### src/rtl/instr_fetch_unit_pkg.sv
// ---------------------------------------------------------------------------
// instr_fetch_unit_pkg
//
// Shared constants for the MIPS instruction fetch stage:
//   PC_RESET_DEFAULT  default program counter after reset (MIPS text base)
//   INSTR_W           instruction word width
//   NOP               instruction value shown in the output slot when empty
//   ST_*              fetch FSM state encoding (plain constants so older
//                     tools and netlists see a fixed encoding)
//   fetch_state_t     type used for the FSM state register
//   next_word_pc      sequential successor of a fetch address
//
// No ports; imported by every file of the fetch stage.
// ---------------------------------------------------------------------------
package instr_fetch_unit_pkg;

  localparam logic [31:0] PC_RESET_DEFAULT = 32'h0040_0000;

  localparam int INSTR_W = 32;
  localparam logic [INSTR_W-1:0] NOP = '0;

  localparam int STATE_W = 2;
  typedef logic [STATE_W-1:0] fetch_state_t;

  // IDLE  : single cycle after reset, no request yet
  // WAIT  : a memory request is being presented (imem_req=1)
  // BLOCK : skid buffer holds a word, requests paused until decode drains
  localparam fetch_state_t ST_IDLE  = 2'd0;
  localparam fetch_state_t ST_WAIT  = 2'd1;
  localparam fetch_state_t ST_BLOCK = 2'd2;

  // Successor of a 32-bit fetch address; wraps 0xFFFFFFFC -> 0x00000000.
  function automatic logic [31:0] next_word_pc(input logic [31:0] pc);
    return pc + 32'd4;
  endfunction

endpackage

### src/rtl/instr_fetch_unit_if.sv
// ---------------------------------------------------------------------------
// instr_fetch_unit_if
//
// Instruction memory read bus between the fetch stage and instruction memory.
//   imem_req    fetch -> mem   read request, held until imem_ack
//   imem_addr   fetch -> mem   word address, stable while imem_req=1 and no ack
//   imem_ack    mem -> fetch   read complete (same cycle as req or later)
//   imem_rdata  mem -> fetch   instruction word, valid while imem_ack=1
//
// Modports:
//   master  used by the fetch stage
//   slave   used by the instruction memory (or a memory model)
// ---------------------------------------------------------------------------
interface instr_fetch_unit_if
  import instr_fetch_unit_pkg::*;
#(
  parameter int ADDR_W = 32
) ();

  logic               imem_req;
  logic [ADDR_W-1:0]  imem_addr;
  logic               imem_ack;
  logic [INSTR_W-1:0] imem_rdata;

  modport master (
    output imem_req,
    output imem_addr,
    input  imem_ack,
    input  imem_rdata
  );

  modport slave (
    input  imem_req,
    input  imem_addr,
    output imem_ack,
    output imem_rdata
  );

endinterface

### src/rtl/instr_skid_buf.sv
// ---------------------------------------------------------------------------
// instr_skid_buf
//
// One-entry {instruction word, pc} holding register used when a word returns
// from memory while the decode slot is occupied and stalled.
//
// Ports:
//   clk        in   clock, rising edge
//   rst_n      in   synchronous active-low reset (empties the buffer)
//   flush      in   discard the held entry (highest priority)
//   push       in   capture push_word/push_pc; only issued while empty
//   pop        in   release the held entry; only issued while full
//   push_word  in   word to capture
//   push_pc    in   pc of the word to capture
//   full       out  an entry is held
//   pop_word   out  held word
//   pop_pc     out  pc of held word
// ---------------------------------------------------------------------------
module instr_skid_buf
  import instr_fetch_unit_pkg::*;
#(
  parameter int ADDR_W = 32
) (
  input  logic               clk,
  input  logic               rst_n,
  input  logic               flush,
  input  logic               push,
  input  logic               pop,
  input  logic [INSTR_W-1:0] push_word,
  input  logic [ADDR_W-1:0]  push_pc,
  output logic               full,
  output logic [INSTR_W-1:0] pop_word,
  output logic [ADDR_W-1:0]  pop_pc
);

  logic               full_reg;
  logic [INSTR_W-1:0] word_reg;
  logic [ADDR_W-1:0]  pc_reg;

  always_ff @(posedge clk) begin
    if (!rst_n) begin
      full_reg <= 1'b0;
      word_reg <= NOP;
      pc_reg   <= '0;
    end else if (flush) begin
      // Redirect: whatever is held belongs to the wrong path.
      full_reg <= 1'b0;
    end else if (push) begin
      full_reg <= 1'b1;
      word_reg <= push_word;
      pc_reg   <= push_pc;
    end else if (pop) begin
      full_reg <= 1'b0;
    end
  end

  assign full     = full_reg;
  assign pop_word = word_reg;
  assign pop_pc   = pc_reg;

endmodule

### src/rtl/instr_fetch_unit.sv
// ---------------------------------------------------------------------------
// instr_fetch_unit
//
// MIPS instruction fetch stage. Owns the PC, reads instruction memory one
// word at a time over a req/ack handshake, and hands each word with its PC
// to the decoder through a registered output slot. A one-entry skid buffer
// catches a word that returns while decode is stalled; a redirect from the
// branch/jump resolution logic flushes the pipeline and restarts at the
// target, dropping the reply of any request already in flight.
//
// Parameters:
//   ADDR_W    PC / memory address width
//   PC_RESET  PC after reset
//
// Ports:
//   clk             in   clock, all state on rising edge
//   rst_n           in   synchronous active-low reset
//   stall           in   decode cannot accept instr this cycle
//   redirect_valid  in   one-cycle pulse, branch/jump taken
//   redirect_pc     in   new fetch address (bits [1:0] ignored)
//   imem            if   instruction memory bus (master side)
//   instr           out  instruction word to decode
//   instr_pc        out  PC of instr
//   instr_pc4       out  instr_pc + 4 (link value / branch base)
//   instr_valid     out  instr valid; consumed on any cycle with stall=0
// ---------------------------------------------------------------------------
module instr_fetch_unit
  import instr_fetch_unit_pkg::*;
#(
  parameter int                ADDR_W   = 32,
  parameter logic [ADDR_W-1:0] PC_RESET = ADDR_W'(PC_RESET_DEFAULT)
) (
  input  logic                clk,
  input  logic                rst_n,
  input  logic                stall,
  input  logic                redirect_valid,
  input  logic [ADDR_W-1:0]   redirect_pc,
  instr_fetch_unit_if.master  imem,
  output logic [INSTR_W-1:0]  instr,
  output logic [ADDR_W-1:0]   instr_pc,
  output logic [ADDR_W-1:0]   instr_pc4,
  output logic                instr_valid
);

  // ---- state -------------------------------------------------------------
  fetch_state_t       state_reg, state_next;
  logic [ADDR_W-1:0]  pc_reg, pc_next;          // address of next word to fetch
  logic [ADDR_W-1:0]  addr_reg, addr_next;      // address on the memory bus
  logic               squash_reg, squash_next;  // drop the next ack
  logic [INSTR_W-1:0] instr_reg, instr_next;
  logic [ADDR_W-1:0]  instr_pc_reg, instr_pc_next;
  logic               instr_valid_reg, instr_valid_next;

  // ---- skid buffer interface ---------------------------------------------
  logic               skid_push, skid_pop, skid_flush, skid_full;
  logic [INSTR_W-1:0] skid_word;
  logic [ADDR_W-1:0]  skid_pc;

  // ---- handshake decode --------------------------------------------------
  logic              req;
  logic              fire;         // request completes this cycle
  logic              word_accept;  // returning word is on the live path
  logic              slot_free;    // output slot can take a word at this edge
  logic [ADDR_W-1:0] redirect_target;

  assign req             = (state_reg == ST_WAIT);
  assign fire            = req && imem.imem_ack;
  assign word_accept     = fire && !squash_reg && !redirect_valid;
  assign slot_free       = !instr_valid_reg || !stall;
  assign redirect_target = redirect_pc & ~ADDR_W'(3);

  // The bus address may only move when no request is pending; otherwise it
  // tracks the PC so each new request starts at the current fetch address.
  assign addr_next = (req && !imem.imem_ack) ? addr_reg : pc_next;

  always_comb begin
    state_next       = state_reg;
    pc_next          = pc_reg;
    squash_next      = squash_reg;
    instr_next       = instr_reg;
    instr_pc_next    = instr_pc_reg;
    instr_valid_next = instr_valid_reg;
    skid_push        = 1'b0;
    skid_pop         = 1'b0;
    skid_flush       = 1'b0;

    if (redirect_valid) begin
      // Redirect wins over stall and ack: everything already fetched is
      // on the wrong path.
      pc_next          = redirect_target;
      instr_valid_next = 1'b0;
      skid_flush       = 1'b1;
      state_next       = ST_WAIT;
      // A request still waiting for its ack must run to completion on the
      // old address; its reply is dropped. A request acked in this very
      // cycle is simply discarded. Re-redirecting while squashing keeps
      // exactly one pending drop.
      squash_next      = req && !imem.imem_ack;
    end else begin
      if (fire) begin
        squash_next = 1'b0;
        if (!squash_reg) begin
          pc_next = pc_reg + ADDR_W'(4);
        end
      end

      if (slot_free) begin
        if (skid_full) begin
          // Older word first: the skid entry precedes anything new.
          instr_next       = skid_word;
          instr_pc_next    = skid_pc;
          instr_valid_next = 1'b1;
          skid_pop         = 1'b1;
        end else if (word_accept) begin
          instr_next       = imem.imem_rdata;
          instr_pc_next    = addr_reg;
          instr_valid_next = 1'b1;
        end else begin
          instr_valid_next = 1'b0;
        end
      end else if (word_accept) begin
        skid_push = 1'b1;
      end

      case (state_reg)
        ST_IDLE:  state_next = ST_WAIT;
        ST_WAIT:  if (word_accept && !slot_free) state_next = ST_BLOCK;
        ST_BLOCK: if (slot_free) state_next = ST_WAIT;
        default:  state_next = ST_IDLE;
      endcase
    end
  end

  always_ff @(posedge clk) begin
    if (!rst_n) begin
      state_reg       <= ST_IDLE;
      pc_reg          <= PC_RESET;
      addr_reg        <= PC_RESET;
      squash_reg      <= 1'b0;
      instr_reg       <= NOP;
      instr_pc_reg    <= PC_RESET;
      instr_valid_reg <= 1'b0;
    end else begin
      state_reg       <= state_next;
      pc_reg          <= pc_next;
      addr_reg        <= addr_next;
      squash_reg      <= squash_next;
      instr_reg       <= instr_next;
      instr_pc_reg    <= instr_pc_next;
      instr_valid_reg <= instr_valid_next;
    end
  end

  instr_skid_buf #(
    .ADDR_W (ADDR_W)
  ) u_skid (
    .clk       (clk),
    .rst_n     (rst_n),
    .flush     (skid_flush),
    .push      (skid_push),
    .pop       (skid_pop),
    .push_word (imem.imem_rdata),
    .push_pc   (addr_reg),
    .full      (skid_full),
    .pop_word  (skid_word),
    .pop_pc    (skid_pc)
  );

  assign imem.imem_req  = req;
  assign imem.imem_addr = addr_reg;

  assign instr       = instr_reg;
  assign instr_pc    = instr_pc_reg;
  assign instr_pc4   = instr_pc_reg + ADDR_W'(4);
  assign instr_valid = instr_valid_reg;

endmodule

### src/flat_wrapper.sv
// flat-port wrapper written by rule: the top's interface ports become plain ports
module instr_fetch_unit_flat import instr_fetch_unit_pkg::*;
#(
  parameter int                ADDR_W   = 32,
  parameter logic [ADDR_W-1:0] PC_RESET = ADDR_W'(PC_RESET_DEFAULT)
)
  (clk, rst_n, stall, redirect_valid, redirect_pc, instr, instr_pc, instr_pc4, instr_valid, imem_imem_req, imem_imem_addr, imem_imem_ack, imem_imem_rdata);
  instr_fetch_unit_if #(.ADDR_W(ADDR_W)) imem_i ();
  input  logic clk;
  input  logic rst_n;
  input  logic stall;
  input  logic redirect_valid;
  input  logic [ADDR_W-1:0] redirect_pc;
  output logic [INSTR_W-1:0] instr;
  output logic [ADDR_W-1:0] instr_pc;
  output logic [ADDR_W-1:0] instr_pc4;
  output logic instr_valid;
  output wire logic [$bits(imem_i.imem_req)-1:0] imem_imem_req;
  output wire logic [$bits(imem_i.imem_addr)-1:0] imem_imem_addr;
  input wire logic [$bits(imem_i.imem_ack)-1:0] imem_imem_ack;
  input wire logic [$bits(imem_i.imem_rdata)-1:0] imem_imem_rdata;
  assign imem_imem_req = imem_i.imem_req;
  assign imem_imem_addr = imem_i.imem_addr;
  assign imem_i.imem_ack = imem_imem_ack;
  assign imem_i.imem_rdata = imem_imem_rdata;
  instr_fetch_unit #(.ADDR_W(ADDR_W), .PC_RESET(PC_RESET)) u_core (.clk(clk), .rst_n(rst_n), .stall(stall), .redirect_valid(redirect_valid), .redirect_pc(redirect_pc), .imem(imem_i), .instr(instr), .instr_pc(instr_pc), .instr_pc4(instr_pc4), .instr_valid(instr_valid));
endmodule
### config.mk
export PLATFORM = asap7
export DESIGN_NAME = instr_fetch_unit_flat
export DESIGN_NICKNAME = d
export VERILOG_FILES = /design/src/rtl/instr_fetch_unit_pkg.sv /design/src/rtl/instr_fetch_unit_if.sv /design/src/rtl/instr_skid_buf.sv /design/src/rtl/instr_fetch_unit.sv /design/src/flat_wrapper.sv
export SDC_FILE = /design/constraint.sdc
export NUM_CORES = 1
export LEC_CHECK = 0
export ABC_AREA = 1
export CAP_MARGIN = 0
export CORE_UTILIZATION = 64
export CORNER = BC
export DETAILED_ROUTE_END_ITERATION = 7
export DONT_BUFFER_PORTS = 1
export GPL_ROUTABILITY_DRIVEN = 1
export HOLD_SLACK_MARGIN = 6.0
export PLACE_DENSITY = 0.9
export SYNTH_ARGS = -nofsm -noshare
export SYNTH_HDL_FRONTEND = slang
export SYNTH_HIERARCHICAL = 1
export SYNTH_MINIMUM_KEEP_SIZE = 0
export SYNTH_SLANG_ARGS = --single-unit
### constraint.sdc
# times in ps, capacitances in fF
create_clock -name clk -period 270 [get_ports clk]
set_input_delay 67.5 -clock clk [delete_from_list [all_inputs] [get_ports clk]]
set_output_delay 67.5 -clock clk [all_outputs]
set_load 3 [all_outputs]
# ---- Word level (Yosys, flattened, before mapping)
# Index checks and enable logic that the tools add are counted.
dict set report classes {
  addsub 2
  n_eq_ne 6
  mux 23
  bitwise 3
  reduce_logical 22
}
# operator count
set op_table {}
lappend op_table {{32-bit two-way mux} 7}
lappend op_table {{32-bit by 3-bit adder with 32-bit output, second input constant} 2}
lappend op_table {{1-bit two-way mux} 13}
lappend op_table {{1-bit logical NOT} 6}
lappend op_table {{2-bit case mux with 3 select lines} 1}
lappend op_table {{2-bit AND reduction} 3}
lappend op_table {{2-bit nonzero test} 3}
lappend op_table {{1-bit logical AND} 5}
lappend op_table {{2-bit two-way mux} 2}
lappend op_table {{2-bit OR reduction} 2}
lappend op_table {{3-bit by 2-bit inequality test with 1-bit output, second input constant} 1}
lappend op_table {{3-bit inequality test, second input constant} 1}
lappend op_table {{1-bit NOT} 3}
lappend op_table {{3-bit AND reduction} 1}
lappend op_table {{2-bit by 1-bit equality test with 1-bit output, second input constant} 1}
lappend op_table {{2-bit equality test, second input constant} 1}
lappend op_table {{2-bit logical NOT} 1}
lappend op_table {{2-bit by 1-bit inequality test with 1-bit output, second input constant} 1}
lappend op_table {{2-bit inequality test, second input constant} 1}
lappend op_table {{1-bit logical OR} 1}
dict set report word_totals {
  reg_bits 197
  output_inout_bits 130
  word_cells 67
}

# ---- Longest topological paths before layout
# Gate-level depths: netlist of the first run.
dict set report depth {
  depth_word 8
  ltp_mapped 10
  mapped_depth_nobuf 10
}

# ---- Hierarchy
# The synthesis of the first run kept the hierarchy.
# module n_inst cells_per_inst area_per_inst_um2
set by_module_without_submodules {}
lappend by_module_without_submodules {instr_fetch_unit 1 976 114.220}
lappend by_module_without_submodules {instr_skid_buf 1 362 51.715}

# ---- Worst setup path before layout of the first run
# OpenSTA, ideal clock, no wires.
dict set report synth_path {
  kind {flip-flop to output port}
  startpoint {reg u_core.instr_pc_reg[2], in the netlist u_core/instr_pc[2]}
  endpoint {out instr_pc4[31]}
  arrival_ps 200.9
  setup_slack_ps 1.6
  path_stages_with_launch 9
  path_cell_list {DFFHQNx1 -> NOR2x1 -> NAND2x1 -> NOR2x1 -> AND3x2 -> NAND3x2 -> NOR3x1 -> NAND2x1 -> XOR2x2}
}
dict set report synth_between {
  elab_chain_cells 1
}
# item line_no
set synth_lines {}
lappend synth_lines {{start, declared} instr_fetch_unit.sv:51} ;# logic [ADDR_W-1:0] instr_pc_reg, instr_pc_next;
lappend synth_lines {{start signal, assigned} instr_fetch_unit.sv:149} ;# instr_pc_reg <= instr_pc_next;
lappend synth_lines {{32-bit by 3-bit adder with 32-bit output} instr_fetch_unit.sv:174} ;# assign instr_pc4 = instr_pc_reg + ADDR_W'(4);
lappend synth_lines {{end, declared} flat_wrapper.sv:16} ;# output logic [ADDR_W-1:0] instr_pc4;
# No other way between the ends.

# ---- Worst setup path in the final report of the first run
dict set report layout_path {
  startpoint {reg u_core.instr_pc_reg[2], in the netlist u_core/instr_pc[2]}
  endpoint {out instr_pc4[19]}
}
# The elaborated chain is that of the path after synthesis.

==> results.py, run 1 <==
metrics = {
    "synth": {
        "syn_inst": 1338,
        "synth_warnings": 34,
        "synth_ff_type": "DFFHQNx1",
        "synth_area_sq_um": 166,
        "synthArstFlopShare": 0,
        "syn_avg_cell_area_sq_um": 0.124,
        "synth.distinct_cells": 37,
        "yosysSeqAreaShare": 0.346,
        "synth_top_area_frac": 0.346,
        "synth_top_area_cell": "DFFHQNx1",
        "syn-num-nets": 1407,
        "ys_top_cells_by_area": "DFFHQNx1 (35%), OA21x2 (9.0%), AOI21x1 (7.5%), NAND3x1 (7.0%), INVx1 (5.9%)",
        "synth-seq-cells": 197,
    },
    "cts": {
        "cts_made_buffers": 17,
        "h-tree-depth": 4,
        "cts_tree": "done",
        "cts.sinks": 197,
        "clock_latency_ps": 63,
        "cts.clk_slew.worst_paths_ps": 15,
        "clk_path_buf_depth": 2,
        "cts-root-buf": "BUFx4",
    },
    "floorplan": {
        "fp.dieH_microns": 18.1,
        "die-area_sq_um": 328,
        "dieWidth_microns": 18.1,
        "start_util": 0.649,
        "core_sq_um": 255,
        "ios": 199,
        "num_rows": 59,
    },
    "power_and_ir_drop": {
        "p_comb_frac": 0.133,
        "p_leak_nw": 109,
        "p_seq_frac": 0.461,
        "pwr_density_cell_nw_per_um2": 14800,
        "power.share.switching": 0.274,
        "switching_power_mw": 0.712,
        "irDropWorstVdd_mv": 8.72,
        "design_power_total_mw": 2.60,
        "p_int_mw": 1.89,
        "clockPowerShare": 0.406,
    },
    "sta": {
        "relSlewSlack": 0.208,
        "fin_crit_sh": 1.19,
        "finClkSkew_ps": 4.47,
        "fin_crit_ps": 323,
        "fin_tns_setup_ps": -1036,
        "report.final.hold_viol_count": 0,
        "holdWs_ps": 8.71,
        "worst_pin_slew_ps": 253,
        "rsz0062_at_grt": "yes",
        "setup_viol": 25,
        "max_freq_mhz": 3100,
        "finalMaxSlewViolations": 0,
        "setup_ws_ps": -52.6,
    },
    "status": {
        "status": "finished with violations",
        "violations": "setup timing",
    },
    "detailed_routing": {
        "vias_per_cell": 7.47,
        "drt_wl_total_mm": 3.36,
        "via_count": 11000,
        "dr.pass1.iters": 4,
        "wl_per_cell_microns": 2.29,
        "drcViolationCount": 0,
        "drt_iter0_drc": 187,
        "antenna_left": 0,
    },
    "critical_path": {
        "crit_type": "register to primary output",
        "cp-end-kind": "primary output",
        "worst_ep_arrival_time_ps": 255,
        "cp_max_fo": 5,
        "startpoint_type": "register",
        "worstPathRequired_ps": 203,
    },
    "finish": {
        "syn2layout_area_growth_pct": 5.83,
        "layout.nets": 1409,
        "final_common_cell": "INVx1",
        "final_cell_mix": "INVx1 (219), DFFHQNx1 (197), OA21x2 (146), NOR2x1 (106), AOI21x1 (106)",
        "n_antenna_cell": 0,
        "drive_above_1_share": 0.278,
    },
    "global_routing": {
        "grt-ovfl-total": 0,
        "grt_pass1_wl_mm": 5.15,
        "grt_usage": 0.122,
        "grt_pass1_vias": 9923,
        "grt_max_degree": 99,
    },
    "flow_run": {
        "cap_violations": 0,
    },
    "placed_design": {
        "io_buffers": 0,
        "gp_congestion": 0.548,
        "dp_hpwl_mm": 2.39,
    },
    "min_path": {
        "hold_class": "input port to register",
    },
}
[power by group through the flow]
| stage | Clock, mW | Sequential [mW] | Combinational, mW |
|---|---|---|---|
| 6_report | 1.06 | 1.20 | 0.345 |
| 5_1_grt | 1.09 | 1.20 | 0.357 |
| 4_1_cts | 1.05 | 1.20 | 0.335 |
| 3_5_place_dp | 0 | 1.23 | 0.330 |
| 3_3_place_gp | 0 | 1.23 | 0.327 |
| 2_1_floorplan | 0 | 1.23 | 0.327 |
[per-stage QoR]
step / instance area [sq um] / std cells / util / setup slack (ps)
finish: 176 / 1470 / 0.687 / -52.6
detailed placement: 164 / 1401 / 0.643 / 6.65
CTS: 174 / 1450 / 0.681 / -61.6
global route: 176 / 1470 / 0.687 / -60.6
floorplan: 166 / 1338 / - / 1.57
global placement: 164 / 1401 / 0.643 / 8.53
[repair_timing]
item	CTS	global route
setup buffers	13	5
pin swaps	19	16
resized for setup	19	2
hold buffers	6	15
hold endpoints to repair	5	15
endpoints found under the setup margin	25	26
[synth_stat cells (all sizes together) (3+ instances only)]
master	n
INV	229
DFFHQN	197
OA21	146
NOR2	116
AOI21	106
AO21	97
BUF	87
OAI21	77
NAND3	75
NAND2	59
AND2	58
XOR2	29
AND3	24
AOI22	10
NOR3	6
OR4	5
AND4	4
OA22	3
[per-layer routing]
metal,global-route usage,wire length [microns]
M7,0,0
M3,0.249,1650
M5,0.0233,105
M6,0,0
M4,0.0397,353
M2,0.283,1250
[layout make-up]
class	instances	area, sq um
tap	118	3.44
fill	1153	79.9
inverter	229	10.3
clock inverter	9	2.06
timing repair buffer	70	6.58
multi-input combinational	825	90.6
sequential	197	57.4
clock buffer	22	5.23
[worst max-delay path, stage by stage (launching register included)]
cell	delay, ps
DFFHQNx1	42
NOR2x1	15
NAND2x1	14
NOR2x1	13
AND3x4	23
NAND3x2	20
NOR2x1	20
NAND2x1	12
XOR2x2	30
[logic make-up (layout without fill, tap and decap cells)]
| logic type | Yosys count | in the layout | synth area share |
|---|---|---|---|
| AO/OA/AOI/OAI | 442 | 442 | 0.283 |
| XOR/XNOR | 30 | 30 | 0.0290 |
| buffers and inverters | 316 | 330 | 0.113 |
| flip-flops | 197 | 197 | 0.346 |
| AND/OR/NAND/NOR | 353 | 353 | 0.228 |
[final timing paths]
path	from	to	slack (ps)	cells after the start
setup / recovery	u_core/instr_pc[2]	instr_pc4[19]	-53	8
hold reg to reg	u_core/pc_reg[0]	u_core/pc_reg[0]	41	2
hold / removal	redirect_pc[12]	u_core/imem.imem_addr[12]	9	2
setup reg to reg	u_core/state_reg[1]	u_core/instr[12]	20	8
(Power assumes the default switching activity.)
==> inputs of run 2 (changes only) <==
--- a/config.mk
+++ b/config.mk
@@ -16,6 +16,4 @@
 export PLACE_DENSITY = 0.9
 export SYNTH_ARGS = -nofsm -noshare
 export SYNTH_HDL_FRONTEND = slang
-export SYNTH_HIERARCHICAL = 1
-export SYNTH_MINIMUM_KEEP_SIZE = 0
 export SYNTH_SLANG_ARGS = --single-unit
==> run 2 against run 1 <==
Net effect:
- the run still ends with setup timing unresolved
- sequential power about the same
- global-route usage is 0.79 points lower
- largest cell class unchanged
- cell count down 13%
- worst hold slack gained 2.1 ps
- worst setup slack improved by 13 ps
- flip-flop and latch count did not move
- via count decreased by 13%
- final area is 9.9% lower
- utilization grew 1.7 points
- largest power group unchanged
==> results.py, run 2 <==
metrics = {
    "placed_design": {
        "dp_hpwl_mm": 2.06,
        "dp_slack_ps": 9.31,
        "place_area_sq_um": 148,
        "dp.cells": 1223,
        "gp_congestion": 0.545,
        "io_buffers": 0,
    },
    "critical_path": {
        "cp_max_fo": 5,
        "worst_ep_arrival_time_ps": 242,
        "startpoint": "u_core.instr_pc[2]",
        "r2r_start": "u_core.state_reg[0]",
        "cp-end-kind": "primary output",
        "worst_path_largest_cell_delay_ps": 46,
        "startpoint_type": "register",
        "worstPathRequired_ps": 203,
        "crit_chain": "NOR2x2, AND2x4, AND2x4, NAND3x2, NOR2x2, NAND2x2, NOR2x1, XOR2x2",
        "crit_type": "register to primary output",
        "cpMaxStageDelayCell": "DFFHQNx2",
    },
    "cts": {
        "cts.sinks": 197,
        "h-tree-depth": 4,
        "clk_path_buf_depth": 2,
        "cts_tree": "done",
        "cts.clk_slew.worst_paths_ps": 16,
        "clock_latency_ps": 64,
        "cts_made_buffers": 17,
        "cts-root-buf": "BUFx4",
    },
    "power_and_ir_drop": {
        "design_power_total_mw": 2.47,
        "pwr_density_cell_nw_per_um2": 15600,
        "p_leak_nw": 98.3,
        "irDropWorstVdd_mv": 6.59,
    },
    "detailed_routing": {
        "antenna_left": 0,
        "vias_per_cell": 7.40,
        "wl_m4_microns": 331,
        "via_count": 9500,
        "dr.pass1.iters": 5,
        "drt_iter0_drc": 148,
        "drt_wl_total_mm": 2.84,
        "wl_per_cell_microns": 2.21,
        "dr_wl_m3_mm": 1.30,
        "wl_m2_mm": 1.07,
        "drcViolationCount": 0,
    },
    "sta": {
        "fin_crit_sh": 1.15,
        "fin_tns_setup_ps": -698,
        "relSlewSlack": 0.578,
        "setup_ws_ps": -39.7,
        "max_freq_mhz": 3230,
        "finalMaxSlewViolations": 0,
        "finClkSkew_ps": 4.68,
        "fin_crit_ps": 310,
        "rsz0062_at_grt": "yes",
        "setup_viol": 25,
        "holdWs_ps": 10.8,
        "report.final.hold_viol_count": 0,
        "worst_pin_slew_ps": 135,
    },
    "finish": {
        "final_area_sq_um": 158,
        "finalCoreUtilization": 0.705,
        "final_cell_count_no_fill": 1283,
        "layout.nets": 1230,
        "final_cell_mix": "DFFHQNx1 (194), OA21x2 (145), NOR2x1 (137), INVx1 (135), AO21x1 (122)",
        "n_antenna_cell": 0,
        "final_common_cell": "DFFHQNx1",
        "syn2layout_area_growth_pct": 7.52,
        "drive_above_1_share": 0.322,
    },
    "global_routing": {
        "grt_max_degree": 129,
        "grt_pass1_wl_mm": 4.41,
        "grt-ovfl-total": 0,
        "grt_usage": 0.114,
        "grt_pass1_vias": 8521,
    },
    "floorplan": {
        "start_util": 0.655,
        "die-area_sq_um": 295,
        "core_sq_um": 225,
        "dieWidth_microns": 17.2,
        "fp.dieH_microns": 17.2,
        "num_rows": 55,
        "ios": 199,
    },
    "synth": {
        "yosysSeqAreaShare": 0.390,
        "synthTopCellsByCount": "DFFHQNx1 (197), OA21x2 (145), NOR2x1 (143), INVx1 (138), AO21x1 (122)",
        "syn-num-nets": 1225,
        "ys_top_cells_by_area": "DFFHQNx1 (39%), OA21x2 (10%), NOR2x1 (8.5%), AO21x1 (7.3%), AOI21x1 (5.4%)",
        "synth_area_sq_um": 147,
        "synth_top_area_cell": "DFFHQNx1",
        "syn_avg_cell_area_sq_um": 0.127,
        "synth.most_common_cell": "DFFHQNx1",
        "synth_warnings": 1,
        "synth_top_area_frac": 0.390,
        "syn_inst": 1156,
        "synth-seq-cells": 197,
        "synthArstFlopShare": 0,
        "synth_ff_type": "DFFHQNx1",
        "synth.distinct_cells": 32,
    },
    "min_path": {
        "hp-start": "imem_imem_rdata[26]",
        "hold_class": "input port to register",
    },
    "status": {
        "status": "finished with violations",
        "violations": "setup timing",
    },
    "flow_run": {
        "cap_violations": 0,
    },
}
[run 2: cell types whose count changed after synthesis, moves of 33 or more]
cell     previous run  this run
INVx1             222       138
NAND3x1            72        13
NOR2x1            110       143
OAI21x1            77        12
AOI21x1           106        68
AND2x2             58        25
[run 2: what timing repair did]
item,4_1_cts,5_1_grt
hold buffers,4,2
pin swaps,15,17
setup buffers,14,10
endpoints found under the hold margin,6,3
setup endpoints to repair,22,25
gates resized for setup,17,11
[run 2: path summary, 6_finish.rpt]
check	end	slack, ps	depth (start not counted)
setup / recovery	instr_pc4[27]	-40	8
hold / removal	u_core.u_skid.pop_word[26]	11	1
setup reg to reg	u_core.instr_pc[2]	18	9
hold reg to reg	u_core.u_skid.pop_pc[24]	36	1
[run 2: worst max-delay path, delay by kind of cell, from the launching register on]
family	cells	cell delay [ps]
xor gates and xnor gates	1	29
DFF	1	46
and+or+nand+nor	7	102
[run 2: kinds of logic (layout without fill, tap and decap cells)]
family | Yosys count | count (layout) | synth area share
and+or+nand+nor | 302 | 302 | 0.197
DFF | 197 | 197 | 0.390
buffers and inverters | 216 | 233 | 0.0849
xor gates and xnor gates | 43 | 43 | 0.0469
AOI/OAI and AO/OA | 398 | 398 | 0.281
[run 2: layout make-up]
cell class                      instances  area, sq um
Timing Repair Buffer                   59         6.04
Clock buffer                           22         5.03
Inverter                              143         6.40
Clock inverter                          9         1.74
Fill cell                            1070         66.3
Tap cell                              110         3.21
Multi-Input combinational cell        743         78.3
Sequential cell                       197         57.5
[run 2: routing by layer]
metal,track usage,share of wire
M2,0.262,0.38
M6,0,0
M4,0.0456,0.12
M3,0.216,0.46
M7,0,0
M5,0.0366,0.046
[run 2: power by group]
group / switching [mW] / total (mW) / internal [mW]
Sequential: 0.0328 / 1.18 / 1.15
Combinational: 0.151 / 0.273 / 0.122
Clock: 0.455 / 1.02 / 0.563
Total: 0.639 / 2.47 / 1.83
